### src/rtl/demux1to2_buffered.sv
// demux1to2_buffered: routes one input word stream to one of two output ports,
// each port backed by a single-entry buffer with a valid/ready handshake and a
// running count of completed output transfers.
module demux1to2_buffered #(
    parameter int WIDTH = 24,
    parameter int CNTW  = 8
) (
    input  logic             Clock,
    input  logic             Reset,
    input  logic [WIDTH-1:0] InData,
    input  logic             InSel,
    input  logic             InValid,
    output logic             InReady,
    output logic [WIDTH-1:0] Out0Data,
    output logic [WIDTH-1:0] Out1Data,
    output logic             Out0Valid,
    output logic             Out1Valid,
    input  logic             Out0Ready,
    input  logic             Out1Ready,
    output logic [CNTW-1:0]  Count0,
    output logic [CNTW-1:0]  Count1
);

    typedef enum logic {
        EMPTY = 1'b0,
        FULL  = 1'b1
    } bufState_e;

    bufState_e        state0_q, state0_d;
    bufState_e        state1_q, state1_d;
    logic [WIDTH-1:0] data0_q, data0_d;
    logic [WIDTH-1:0] data1_q, data1_d;
    logic [CNTW-1:0]  count0_q, count0_d;
    logic [CNTW-1:0]  count1_q, count1_d;

    logic accept;
    logic accept0;
    logic accept1;
    logic xfer0;
    logic xfer1;

    // Input readiness and handshake decode; InValid only qualifies accept, never InReady
    always_comb begin
        InReady = 1'b0;
        if (InSel) begin
            InReady = (state1_q == EMPTY) || Out1Ready;
        end else begin
            InReady = (state0_q == EMPTY) || Out0Ready;
        end
        accept  = InValid && InReady;
        accept0 = accept && !InSel;
        accept1 = accept && InSel;
        xfer0   = (state0_q == FULL) && Out0Ready;
        xfer1   = (state1_q == FULL) && Out1Ready;
    end

    // Port 0 buffer next state: load on accept (even while draining), empty on a lone transfer
    always_comb begin
        state0_d = state0_q;
        data0_d  = data0_q;
        count0_d = count0_q;
        if (xfer0) begin
            count0_d = count0_q + 1'b1;
        end
        case (state0_q)
            EMPTY: begin
                if (accept0) begin
                    state0_d = FULL;
                    data0_d  = InData;
                end
            end
            FULL: begin
                if (accept0) begin
                    data0_d = InData;
                end else if (xfer0) begin
                    state0_d = EMPTY;
                end
            end
            default: state0_d = EMPTY;
        endcase
    end

    // Port 1 buffer next state: same behaviour as port 0
    always_comb begin
        state1_d = state1_q;
        data1_d  = data1_q;
        count1_d = count1_q;
        if (xfer1) begin
            count1_d = count1_q + 1'b1;
        end
        case (state1_q)
            EMPTY: begin
                if (accept1) begin
                    state1_d = FULL;
                    data1_d  = InData;
                end
            end
            FULL: begin
                if (accept1) begin
                    data1_d = InData;
                end else if (xfer1) begin
                    state1_d = EMPTY;
                end
            end
            default: state1_d = EMPTY;
        endcase
    end

    // State, data and counter registers; reset clears everything without waiting for a clock
    always_ff @(posedge Clock or posedge Reset) begin
        if (Reset) begin
            state0_q <= EMPTY;
            state1_q <= EMPTY;
            data0_q  <= '0;
            data1_q  <= '0;
            count0_q <= '0;
            count1_q <= '0;
        end else begin
            state0_q <= state0_d;
            state1_q <= state1_d;
            data0_q  <= data0_d;
            data1_q  <= data1_d;
            count0_q <= count0_d;
            count1_q <= count1_d;
        end
    end

    assign Out0Data  = data0_q;
    assign Out1Data  = data1_q;
    assign Out0Valid = (state0_q == FULL);
    assign Out1Valid = (state1_q == FULL);
    assign Count0    = count0_q;
    assign Count1    = count1_q;

endmodule

### config.mk
export PLATFORM = ihp-sg13g2
export DESIGN_NAME = demux1to2_buffered
export DESIGN_NICKNAME = d
export VERILOG_FILES = /design/src/rtl/demux1to2_buffered.sv
export SDC_FILE = /design/constraint.sdc
export NUM_CORES = 1
export LEC_CHECK = 0
export BUFFER_PORTS_ARGS = -buffer_cell sg13g2_buf_2
export CAP_MARGIN = 20
export CORE_ASPECT_RATIO = 0.9
export CORE_UTILIZATION = 30
export CTS_CLUSTER_DIAMETER = 150
export DETAILED_ROUTE_END_ITERATION = 16
export MAX_ROUTING_LAYER = Metal4
export PLACE_DENSITY_LB_ADDON = 0.08
export SYNTH_ARGS = -nofsm -noshare
export SYNTH_HDL_FRONTEND = slang
export SYNTH_SLANG_ARGS = --single-unit
### constraint.sdc
create_clock -name Clock -period 3.6 [get_ports Clock]
set_input_delay 0.36 -clock Clock [delete_from_list [all_inputs] [get_ports Clock]]
set_output_delay 0.36 -clock Clock [all_outputs]
set_load 0.005 [all_outputs]
==> impl_results.md, run 1 <==
- Minimum clock period: about 1300 ps
- Peak per-stage delay on the critical path: ~280 ps
- Iteration-0 DRC Markers: 62
- Crit path kind: register to register
- Critical Path Slowest Stage Cell: buf_1
- P_leak: around 0.63 uW
- Clk buf depth: 2
- Achievable Freq: 0.7526 GHz
- CTS tree: done
- Syn Area/Cell: ~29 um2
- Die area: between 20,000 and 30,000 um2
- CTS Buf Count: 17
- Failing checks: max-fanout violations
- Commonest non-fill, non-tap cell in the layout: buf_2
- # hold bufs at CTS: 0
- Worst setup EP type: register
- Synthesis-to-finish area growth: 26.81%
- Rows: 31
- CTS Sinks: 66
- CP most frequent cell: buf_1
- Tapcell count: 0
- Max Cap Violations: 0
- Clock latency on the worst-skew pair: approximately 330 ps
- Most frequent cells in the layout: buf_2, dfrbpq_1, mux2_1
- Buffers added on ports: 96
- Via count: between 1,500 and 2,000
- Worst path cell trace: nand2b_1 > nor2b_1 > buf_1 > buf_1 > mux2_1
- Final Slew Violations: 0
- Post-CTS resize count: 0
- Worst-path clk slew: roughly 30 ps
- Post-CTS setup buffers: 0
- Layout cell share with drive strength beyond 1: a little under two fifths
- Global-route wire length before repair: around 14 mm
- I/O pin cnt: 97
- Die H: 155.0 um
- Gr ovfl total: 0
- Worst IR Drop VDD: between 2 and 3 mV
- Final setup vio count: 0
- DP HPWL: approximately 7 mm
- Final period util: 36.91%
- Worst EP required: approximately 3800 ps
- Synth Instances: 168
- Post-Route WL: between 9 and 10 mm
- Setup_tns: 0 ps
- Post-Syn Nets: 198
- Pin count of the biggest net entering global routing: 17
- Starting Density: ~30%
- CP max FO: 8
- Worst Skew: around 4.2 ps
- H-tree levels: 4
- Mapped cell area: around 4800 um2
- Yosys warns: 1
- Core area: 15,580 um2
- Synth Register Bits: 66
- Vias in the first global route: roughly 2,000
- ANT cells: 0
- Crit path arrival time: 1540 ps
- Routability congestion estimate: 0.6586
- Slew headroom: around 90%
- NumNets Final: roughly 320
- Root Driver: buf_4
- Outcome: complete, but fails checks
- First-pass DRT Iterations: 3
- Worst Tran Pin Value: 262.4 ps
- Pwr dens: around 340 nW/um2
- Initial antenna violation count: 0
- Post-synth cell types: 19
- Gr usage total: 7.181%
- Wirelength per Cell: 30.57 um
- Routed vias/inst: ~5.4
- RSZ-0062 raised after global routing: false
- DRC viols: 0
- Final Hold Viols: 0
- R2R Setup Slk: 2270 ps
- Startpoint type of the worst setup path: register
- Die Width: roughly 170 um
- Final core utilization: between 30% and 40%
- Antenna Nets Post-Route: 0
- HP Class: primary input to register
- Max-fanout violation count: 1
- Seq/Total Area, Yosys: 67.37%
[state kept, by name, indices dropped and copies added, names as in the netlist]
| name | cells |
|---|---|
| Count0 | 8 |
| Count1 | 8 |
| Out0Data | 24 |
| Out0Valid | 1 |
| Out1Data | 24 |
| Out1Valid | 1 |
[Yosys cell counts]
library cell | instances | share of area, %
buf_8 | 2 | 0.98
xor2_1 | 3 | 0.91
nand2b_1 | 2 | 0.38
and2_1 | 2 | 0.38
and4_1 | 2 | 0.60
xnor2_1 | 13 | 3.9
nand2_1 | 8 | 1.2
buf_4 | 2 | 0.60
nand3_1 | 6 | 1.1
nor3_1 | 2 | 0.38
nor2b_1 | 1 | 0.19
nor2_1 | 1 | 0.15
mux2_1 | 49 | 19
inv_1 | 2 | 0.23
nand4_1 | 3 | 0.68
nand3b_1 | 1 | 0.26
buf_16 | 2 | 1.9
dfrbpq_1 | 66 | 67
buf_2 | 1 | 0.19
[kinds of logic after synthesis]
| family | count (synthesis) | share of synthesized area, % |
|---|---|---|
| multiplexers | 49 | 18.53 |
| AND/OR/NAND/NOR | 28 | 5.369 |
| buffers and inverters | 9 | 3.894 |
| XOR/XNOR | 16 | 4.839 |
| flip-flops | 66 | 67.37 |
[critical path: cells and delay by family (launching register included)]
family | cells | cell delay (ps)
simple gates | 2 | 260
mux | 1 | 220
flops | 1 | 210
buf+inv | 2 | 530
[layout make-up]
type,count,area [um2]
fill,976,9495
sequential,66,3233
multi-input combinational,93,1379
timing repair buffer,113,994.3
clock buffer,17,391.9
clock inverter,14,76.20
inverter,2,10.89
[worst paths after layout]
check / to / cells after the start / from
worst max-delay path: Out1Data[13] / 5 / Out1Valid
worst min-delay path: Out1Data[12] / 2 / InData[12]
worst max register to register: Out1Data[13] / 5 / Out1Valid
worst min register to register: Count0[7] / 1 / Count0[7]
max in group asynchronous: Out1Data[7] / 5 / Reset
min in group asynchronous: Out1Data[8] / 2 / Reset
[report_power, final]
| group | internal, uW | switching, uW |
|---|---|---|
| clock network | 346 | 215 |
| registers | 1180 | 74.5 |
| logic | 161 | 94.4 |
| total | 1690 | 384 |
[routing by layer]
layer / wire length (um) / GRT usage [%] / vias to the layer above
Metal5: 0 / - / -
Metal4: 0 / 0 / 0
Metal3: 4147 / 8.240 / 0
Metal2: 5176 / 12.96 / 741
Metal1: - / - / 898
[per-stage QoR]
stage / setup WS, ps / cells / hold WS, ps / cell area, um2 / power, uW
2_1_floorplan: 1878 / 168 / 263.5 / 4799 / 1366
3_3_place_gp: 1989 / 274 / 267.3 / 5617 / 1525
3_5_place_dp: 1999 / 274 / 266.2 / 5617 / 1525
4_1_cts: 2234 / 305 / 211.2 / 6086 / 2099
5_1_grt: 2146 / 305 / 190.0 / 6086 / 2170
6_report: 2271 / 305 / 228.8 / 6086 / 2071
No activity file was read; power rests on OpenSTA's default activity.
==> run 2, diff against run 1 <==
Clock period 3.6 ns to 1.3 ns, I/O delays scaled along.
==> run 2 against run 1 <==
  * Critical path type is now primary input to register
  * Wire length increased by 3.9%
  * Non-clock buffer count increased by 34
  * Setup slack got worse by 2100 ps
  * Highest routed layer is now Metal4
  * The flow still finishes with violations (max-fanout violations)
==> impl_results.md, run 2 (synthesis results as in run 1) <==
- Outcome: complete, but fails checks
- Failing checks: max-fanout violations
- Peak per-stage delay on the critical path: 430 ps (+150 ps)
- CTS tree: done
- Final Hold Viols: 0 (unchanged)
- First-pass DRT Iterations: 4 (+1)
- RSZ-0062 raised after global routing: false
- Worst path cell trace: dlygate4sd3_1 > buf_2 > nand3b_1 > buf_8 > mux2_1
- Max Cap Violations: 0 (unchanged)
- Synthesis-to-finish area growth: 38.45%
- Worst setup EP type: register
- Max-fanout violation count: 1 (unchanged)
- Routed vias/inst: 5.254 (-2.2%)
- Final worst setup slack: 154.6 ps (-2117 ps)
- Crit path kind: primary input to register
- Final cell count without fillers: 339 (+11%)
- CP top delay family: buffers and inverters
- NumNets Final: 357 (+11%)
- Die H: 155.0 um (unchanged)
- Initial antenna violation count: 0 (unchanged)
- Layout cell share with drive strength beyond 1: 36.28% (-0.77 points)
- Fill count: 932 (-4.5%)
- ANT cells: 0 (unchanged)
- H-tree levels: 4 (unchanged)
- Slew headroom: 79.09% (-10 points)
- Setup_tns: 0 ps (unchanged)
- Pin count of the biggest net entering global routing: 17 (unchanged)
- Post-Route WL: 9.684 mm (+3.9%)
- Die Width: 168.3 um (unchanged)
- Worst r2r src: Out0Valid
- Iteration-0 DRC Markers: 43 (-31%)
- Die area: 26,090 um2 (unchanged)
- HP Class: primary input to async pin
- Tapcell count: 0 (unchanged)
- Worst EP required: 1510 ps (-2300 ps)
- Via count: 1,781 (+8.7%)
- P_leak: 0.6077 uW (-3.6%)
- Achievable Freq: a little under 0.9 GHz
- Multi-input gate area: 1379 um2 (unchanged)
- Post-CTS setup buffers: 0 (unchanged)
- Final setup vio count: 0 (unchanged)
- Critical Path Slowest Stage Cell: nand3b_1
- Core area: 15,580 um2 (unchanged)
- Buffers added on ports: 96 (unchanged)
- Root Driver: buf_4
- Fin area: 6644 um2 (+9.2%)
- Pre-CTS setup slack: 86.67 ps (-1912 ps)
- Most frequent cells in the layout: buf_2, dfrbpq_1, mux2_1
- Routability congestion estimate: 0.6658 (+1.1%)
- CP max FO: 8 (unchanged)
- DP HPWL: 7.176 mm (about the same)
- Gr ovfl total: 0 (unchanged)
- CTS Sinks: 66 (unchanged)
- Area post-placement: 5735 um2 (+2.1%)
- Minimum clock period: approximately 1100 ps
- Final Slew Violations: 0 (unchanged)
- Pwr dens: 871.1 nW/um2 (+160%)
- Clk buf depth: 2 (unchanged)
- Crit path arrival time: 1350 ps (-190 ps)
- FF/Latch Area: 3233 um2 (unchanged)
- DRC viols: 0 (unchanged)
- Wirelength per Cell: 28.57 um (-6.5%)
- CTS Buf Count: 17 (unchanged)
- Gr usage total: 7.218% (+0.037 points)
- Startpoint type of the worst setup path: primary input
- Worst Skew: 2.027 ps (-2.178 ps)
- Starting Density: 30.80% (unchanged)
- Rows: 31 (unchanged)
- Worst setup startpoint: InValid
- Final period util: slightly below 90%
- Worst IR Drop VDD: 9.338 mV (+260%)
- I/O pin cnt: 97 (unchanged)
- Bufs and invs on worst path: 3 (+1)
- Commonest non-fill, non-tap cell in the layout: buf_2
- Antenna Nets Post-Route: 0 (unchanged)
- Vias in the first global route: 2,001 (+1.1%)
- Worst Tran Pin Value: 524.4 ps (+262.0 ps)
- Clock latency on the worst-skew pair: 320 ps (about the same)
- Global-route wire length before repair: 14.38 mm (+0.50%)
- Dpl cells: 281 (+2.6%)
- Worst-path clk slew: 30 ps (about the same)
-- run 2: path summary, 6_finish.rpt --
kind | endpoint | slack, ps | depth (start not counted)
max | Out0Data[7] | 150 | 5
max reg2reg | Out0Data[7] | 170 | 4
max in group asynchronous | Out1Data[9] | 800 | 4
min | Out0Data[6] | 60 | 2
min in group Clock | Out0Valid | 100 | 4
min reg2reg | Count0[7] | 280 | 1
-- run 2: layout make-up --
class	instances	area share [%]
multi-input combinational	93	20.75
inverter	2	0.1912
clock buffer	17	5.898
clock inverter	14	1.147
sequential	66	48.66
timing repair buffer	147	23.35
-- run 2: layer usage --
layer / track usage, % / vias up / routed length [um]
Metal1: - / 969 / -
Metal2: 12.98 / 804 / 5364
Metal3: 8.320 / 8 / 4251
Metal4: 0 / 0 / 68
Metal5: - / - / 0
-- run 2: what timing repair did --
item	CTS	global route
endpoints found under the hold margin	37	4
resized for setup	0	0
hold buffers	25	2
-- run 2: per-stage QoR --
step           utilization [%]  hold slack, ps  total power [uW]
2_1_floorplan                -           241.1              3777
3_3_place_gp             36.81           269.4              4245
3_5_place_dp             36.81           267.4              4240
4_1_cts                  42.44          0.1015              5853
5_1_grt                  42.65           42.42              6054
6_report                 42.65           64.99              5788
-- run 2: where the power goes --
group | internal, uW | total (uW) | switching, uW
Sequential | 3270 | 3470 | 204
Clock | 957 | 1540 | 584
Combinational | 506 | 776 | 271
==> run 3, diff against run 2 <==
Settings changed: CORE_MARGIN set to 25.
==> run 3 against run 2 <==
  * The flow still finishes with violations (max-fanout violations)
  * Sequential cell count did not move
  * Count of clock-buffer cells in the layout did not move
  * Global-route usage fell by 0.72 points
  * Non-clock buffer count fell by 3
==> impl_results.md, run 3 (synthesis results as in run 1) <==
- First-pass DRT Iterations: 4 (unchanged)
- Fill count: 919 (-1.4%)
- Synthesis-to-finish area growth: 37.81%
- Initial antenna violation count: 0 (unchanged)
- Pwr dens: 878.5 nW/um2 (+0.85%)
- Layout cell share with drive strength beyond 1: 36.01% (-0.27 points)
- Core area: 15,520 um2 (-0.36%)
- CP max FO: 8 (unchanged)
- Final period util: 85.56% (-2.5 points)
- Via count: 1,752 (-1.6%)
- Minimum clock period: 1112 ps (-33.11 ps)
- Crit Reg-Reg Endpoint: Out0Data[6]
- Worst path cell trace: nand2b_1 > nand3b_1 > buf_2 > buf_1 > mux2_1
- Final cell count without fillers: 336 (-0.88%)
- CTS Buf Count: 17 (unchanged)
- Peak per-stage delay on the critical path: 230 ps (-200 ps)
- Gr ovfl total: 0 (unchanged)
- Antenna Nets Post-Route: 0 (unchanged)
- Max Cap Violations: 0 (unchanged)
- Gr usage total: 6.495% (-0.72 points)
- Hold_sp: Out0Ready
- Post-Route WL: 10.38 mm (+7.1%)
- Slew headroom: 90.48% (+11 points)
- Worst IR Drop VDD: 6.948 mV (-26%)
- Startpoint type of the worst setup path: register
- Worst setup EP type: register
- CTS tree: done
- Worst Tran Pin Value: 238.6 ps (-285.8 ps)
- Clock latency on the worst-skew pair: 330 ps (about the same)
- Most frequent cells in the layout: buf_2, dfrbpq_1, mux2_1
- Failing checks: max-fanout violations
- CP top delay family: buffers and inverters
- Rows: 31 (unchanged)
- NumNets Final: 354 (-0.84%)
- Die Width: 183.3 um (+8.9%)
- Routability congestion estimate: 0.6558 (-1.5%)
- DP HPWL: 7.936 mm (+11%)
- Worst Reg-to-Reg Cells: 5 (+1)
- HP Class: primary input to register
- Die H: 170.0 um (+9.7%)
- Commonest non-fill, non-tap cell in the layout: buf_2
- Bufs and invs on worst path: 2 (-1)
- Outcome: complete, but fails checks
- Max-fanout violation count: 1 (unchanged)
- Hold EP: Count0[0]
- Vias in the first global route: 2,069 (+3.4%)
- ANT cells: 0 (unchanged)
- Global-route wire length before repair: 15.46 mm (+7.5%)
- Achievable Freq: 0.8991 GHz (+3.0%)
- Worst hold stages: 3
- Worst Skew: 9.482 ps (+7.455 ps)
- Crit path kind: register to register
- Multi-input gate area: 1379 um2 (unchanged)
- CTS Sinks: 66 (unchanged)
- Final setup vio count: 0 (unchanged)
- P_leak: 0.6080 uW (about the same)
- Iteration-0 DRC Markers: 79 (+84%)
- Worst EP required: 1510 ps (about the same)
- Starting Density: 30.91% (+0.11 points)
- DRC viols: 0 (unchanged)
- Dpl cells: 278 (-1.1%)
- Crit path arrival time: 1320 ps (-30 ps)
- FF/Latch Area: 3233 um2 (unchanged)
- I/O pin cnt: 97 (unchanged)
- Critical Path Slowest Stage Cell: dfrbpq_1
- Routed vias/inst: 5.214 (-0.75%)
- Final Slew Violations: 0 (unchanged)
- Wirelength per Cell: 30.88 um (+8.1%)
- Setup_tns: 0 ps (unchanged)
- Pin count of the biggest net entering global routing: 17 (unchanged)
- R2R Setup Slk: 190 ps (+20 ps)
- Buffers added on ports: 96 (unchanged)
- Clk buf depth: 2 (unchanged)
- RSZ-0062 raised after global routing: false
- Die area: 31,160 um2 (+19%)
- Root Driver: buf_4
- Tapcell count: 0 (unchanged)
- H-tree levels: 4 (unchanged)
- Worst r2r src: Out0Valid
- Final Hold Viols: 0 (unchanged)
- Worst-path clk slew: 30 ps (about the same)
## run 3: cell types whose count changed in the layout (fill, tap and decap cells not counted)
| cell | before | now |
|---|---|---|
| buf_2 | 101 | 100 |
| buf_4 | 2 | 1 |
| buf_1 | 15 | 14 |
## run 3: timing repair
action	CTS	global route
resized for setup	0	0
hold buffers	27	0
endpoints found under the hold margin	47	0
setup buffers	0	0
## run 3: per-layer routing
metal   vias up  track usage, %  wire [um]
Metal5        -               -          0
Metal4        0               0          0
Metal3        0           7.618       4609
Metal2      795           11.52       5765
Metal1      957               -          -
## run 3: how the worst max path moves through the flow
stage,startpoint,slack [ps],cells after the start,endpoint
2_1_floorplan,Reset,390,1,Count0[0]
3_3_place_gp,Out1Ready,210,6,Out1Data[17]
3_5_place_dp,Out0Valid,180,5,Out0Data[4]
4_1_cts,Out0Valid,160,5,Out0Data[6]
5_1_grt,Out0Valid,90,5,Out0Data[8]
6_report,Out0Valid,190,5,Out0Data[6]
## run 3: layout make-up
| class | instances | share of cell area [%] |
|---|---|---|
| clock buffers | 17 | 5.926 |
| repair buffers | 144 | 22.99 |
| multi-input cells | 93 | 20.85 |
| inverters | 2 | 0.1920 |
| flip-flops and latches | 66 | 48.89 |
| clock inverters | 14 | 1.152 |
## run 3: worst register-to-register path, delay by kind of cell, from the launching register on
| kind | cells | stage delay (ps) |
|---|---|---|
| simple gates | 2 | 190 |
| mux | 1 | 210 |
| flops | 1 | 230 |
| buf+inv | 2 | 360 |
## run 3: where the power goes
group,switching (uW),total [uW],internal (uW)
registers,198,3460,3270
logic,289,791,502
clock network,598,1560,958
total,1080,5810,4730
## run 3: stage by stage
stage | total power (uW) | cell area [um2] | setup WS [ps] | hold WS (ps) | util [%]
floorplan | 3777 | 4801 | 390.6 | 241.1 | -
global placement | 4255 | 5704 | 206.0 | 266.7 | 36.75
detailed placement | 4257 | 5704 | 175.9 | 270.1 | 36.75
CTS | 5889 | 6613 | 157.5 | 1.310 | 42.60
global route | 6079 | 6613 | 91.22 | 3.281 | 42.60
finish | 5810 | 6613 | 187.7 | 17.89 | 42.60
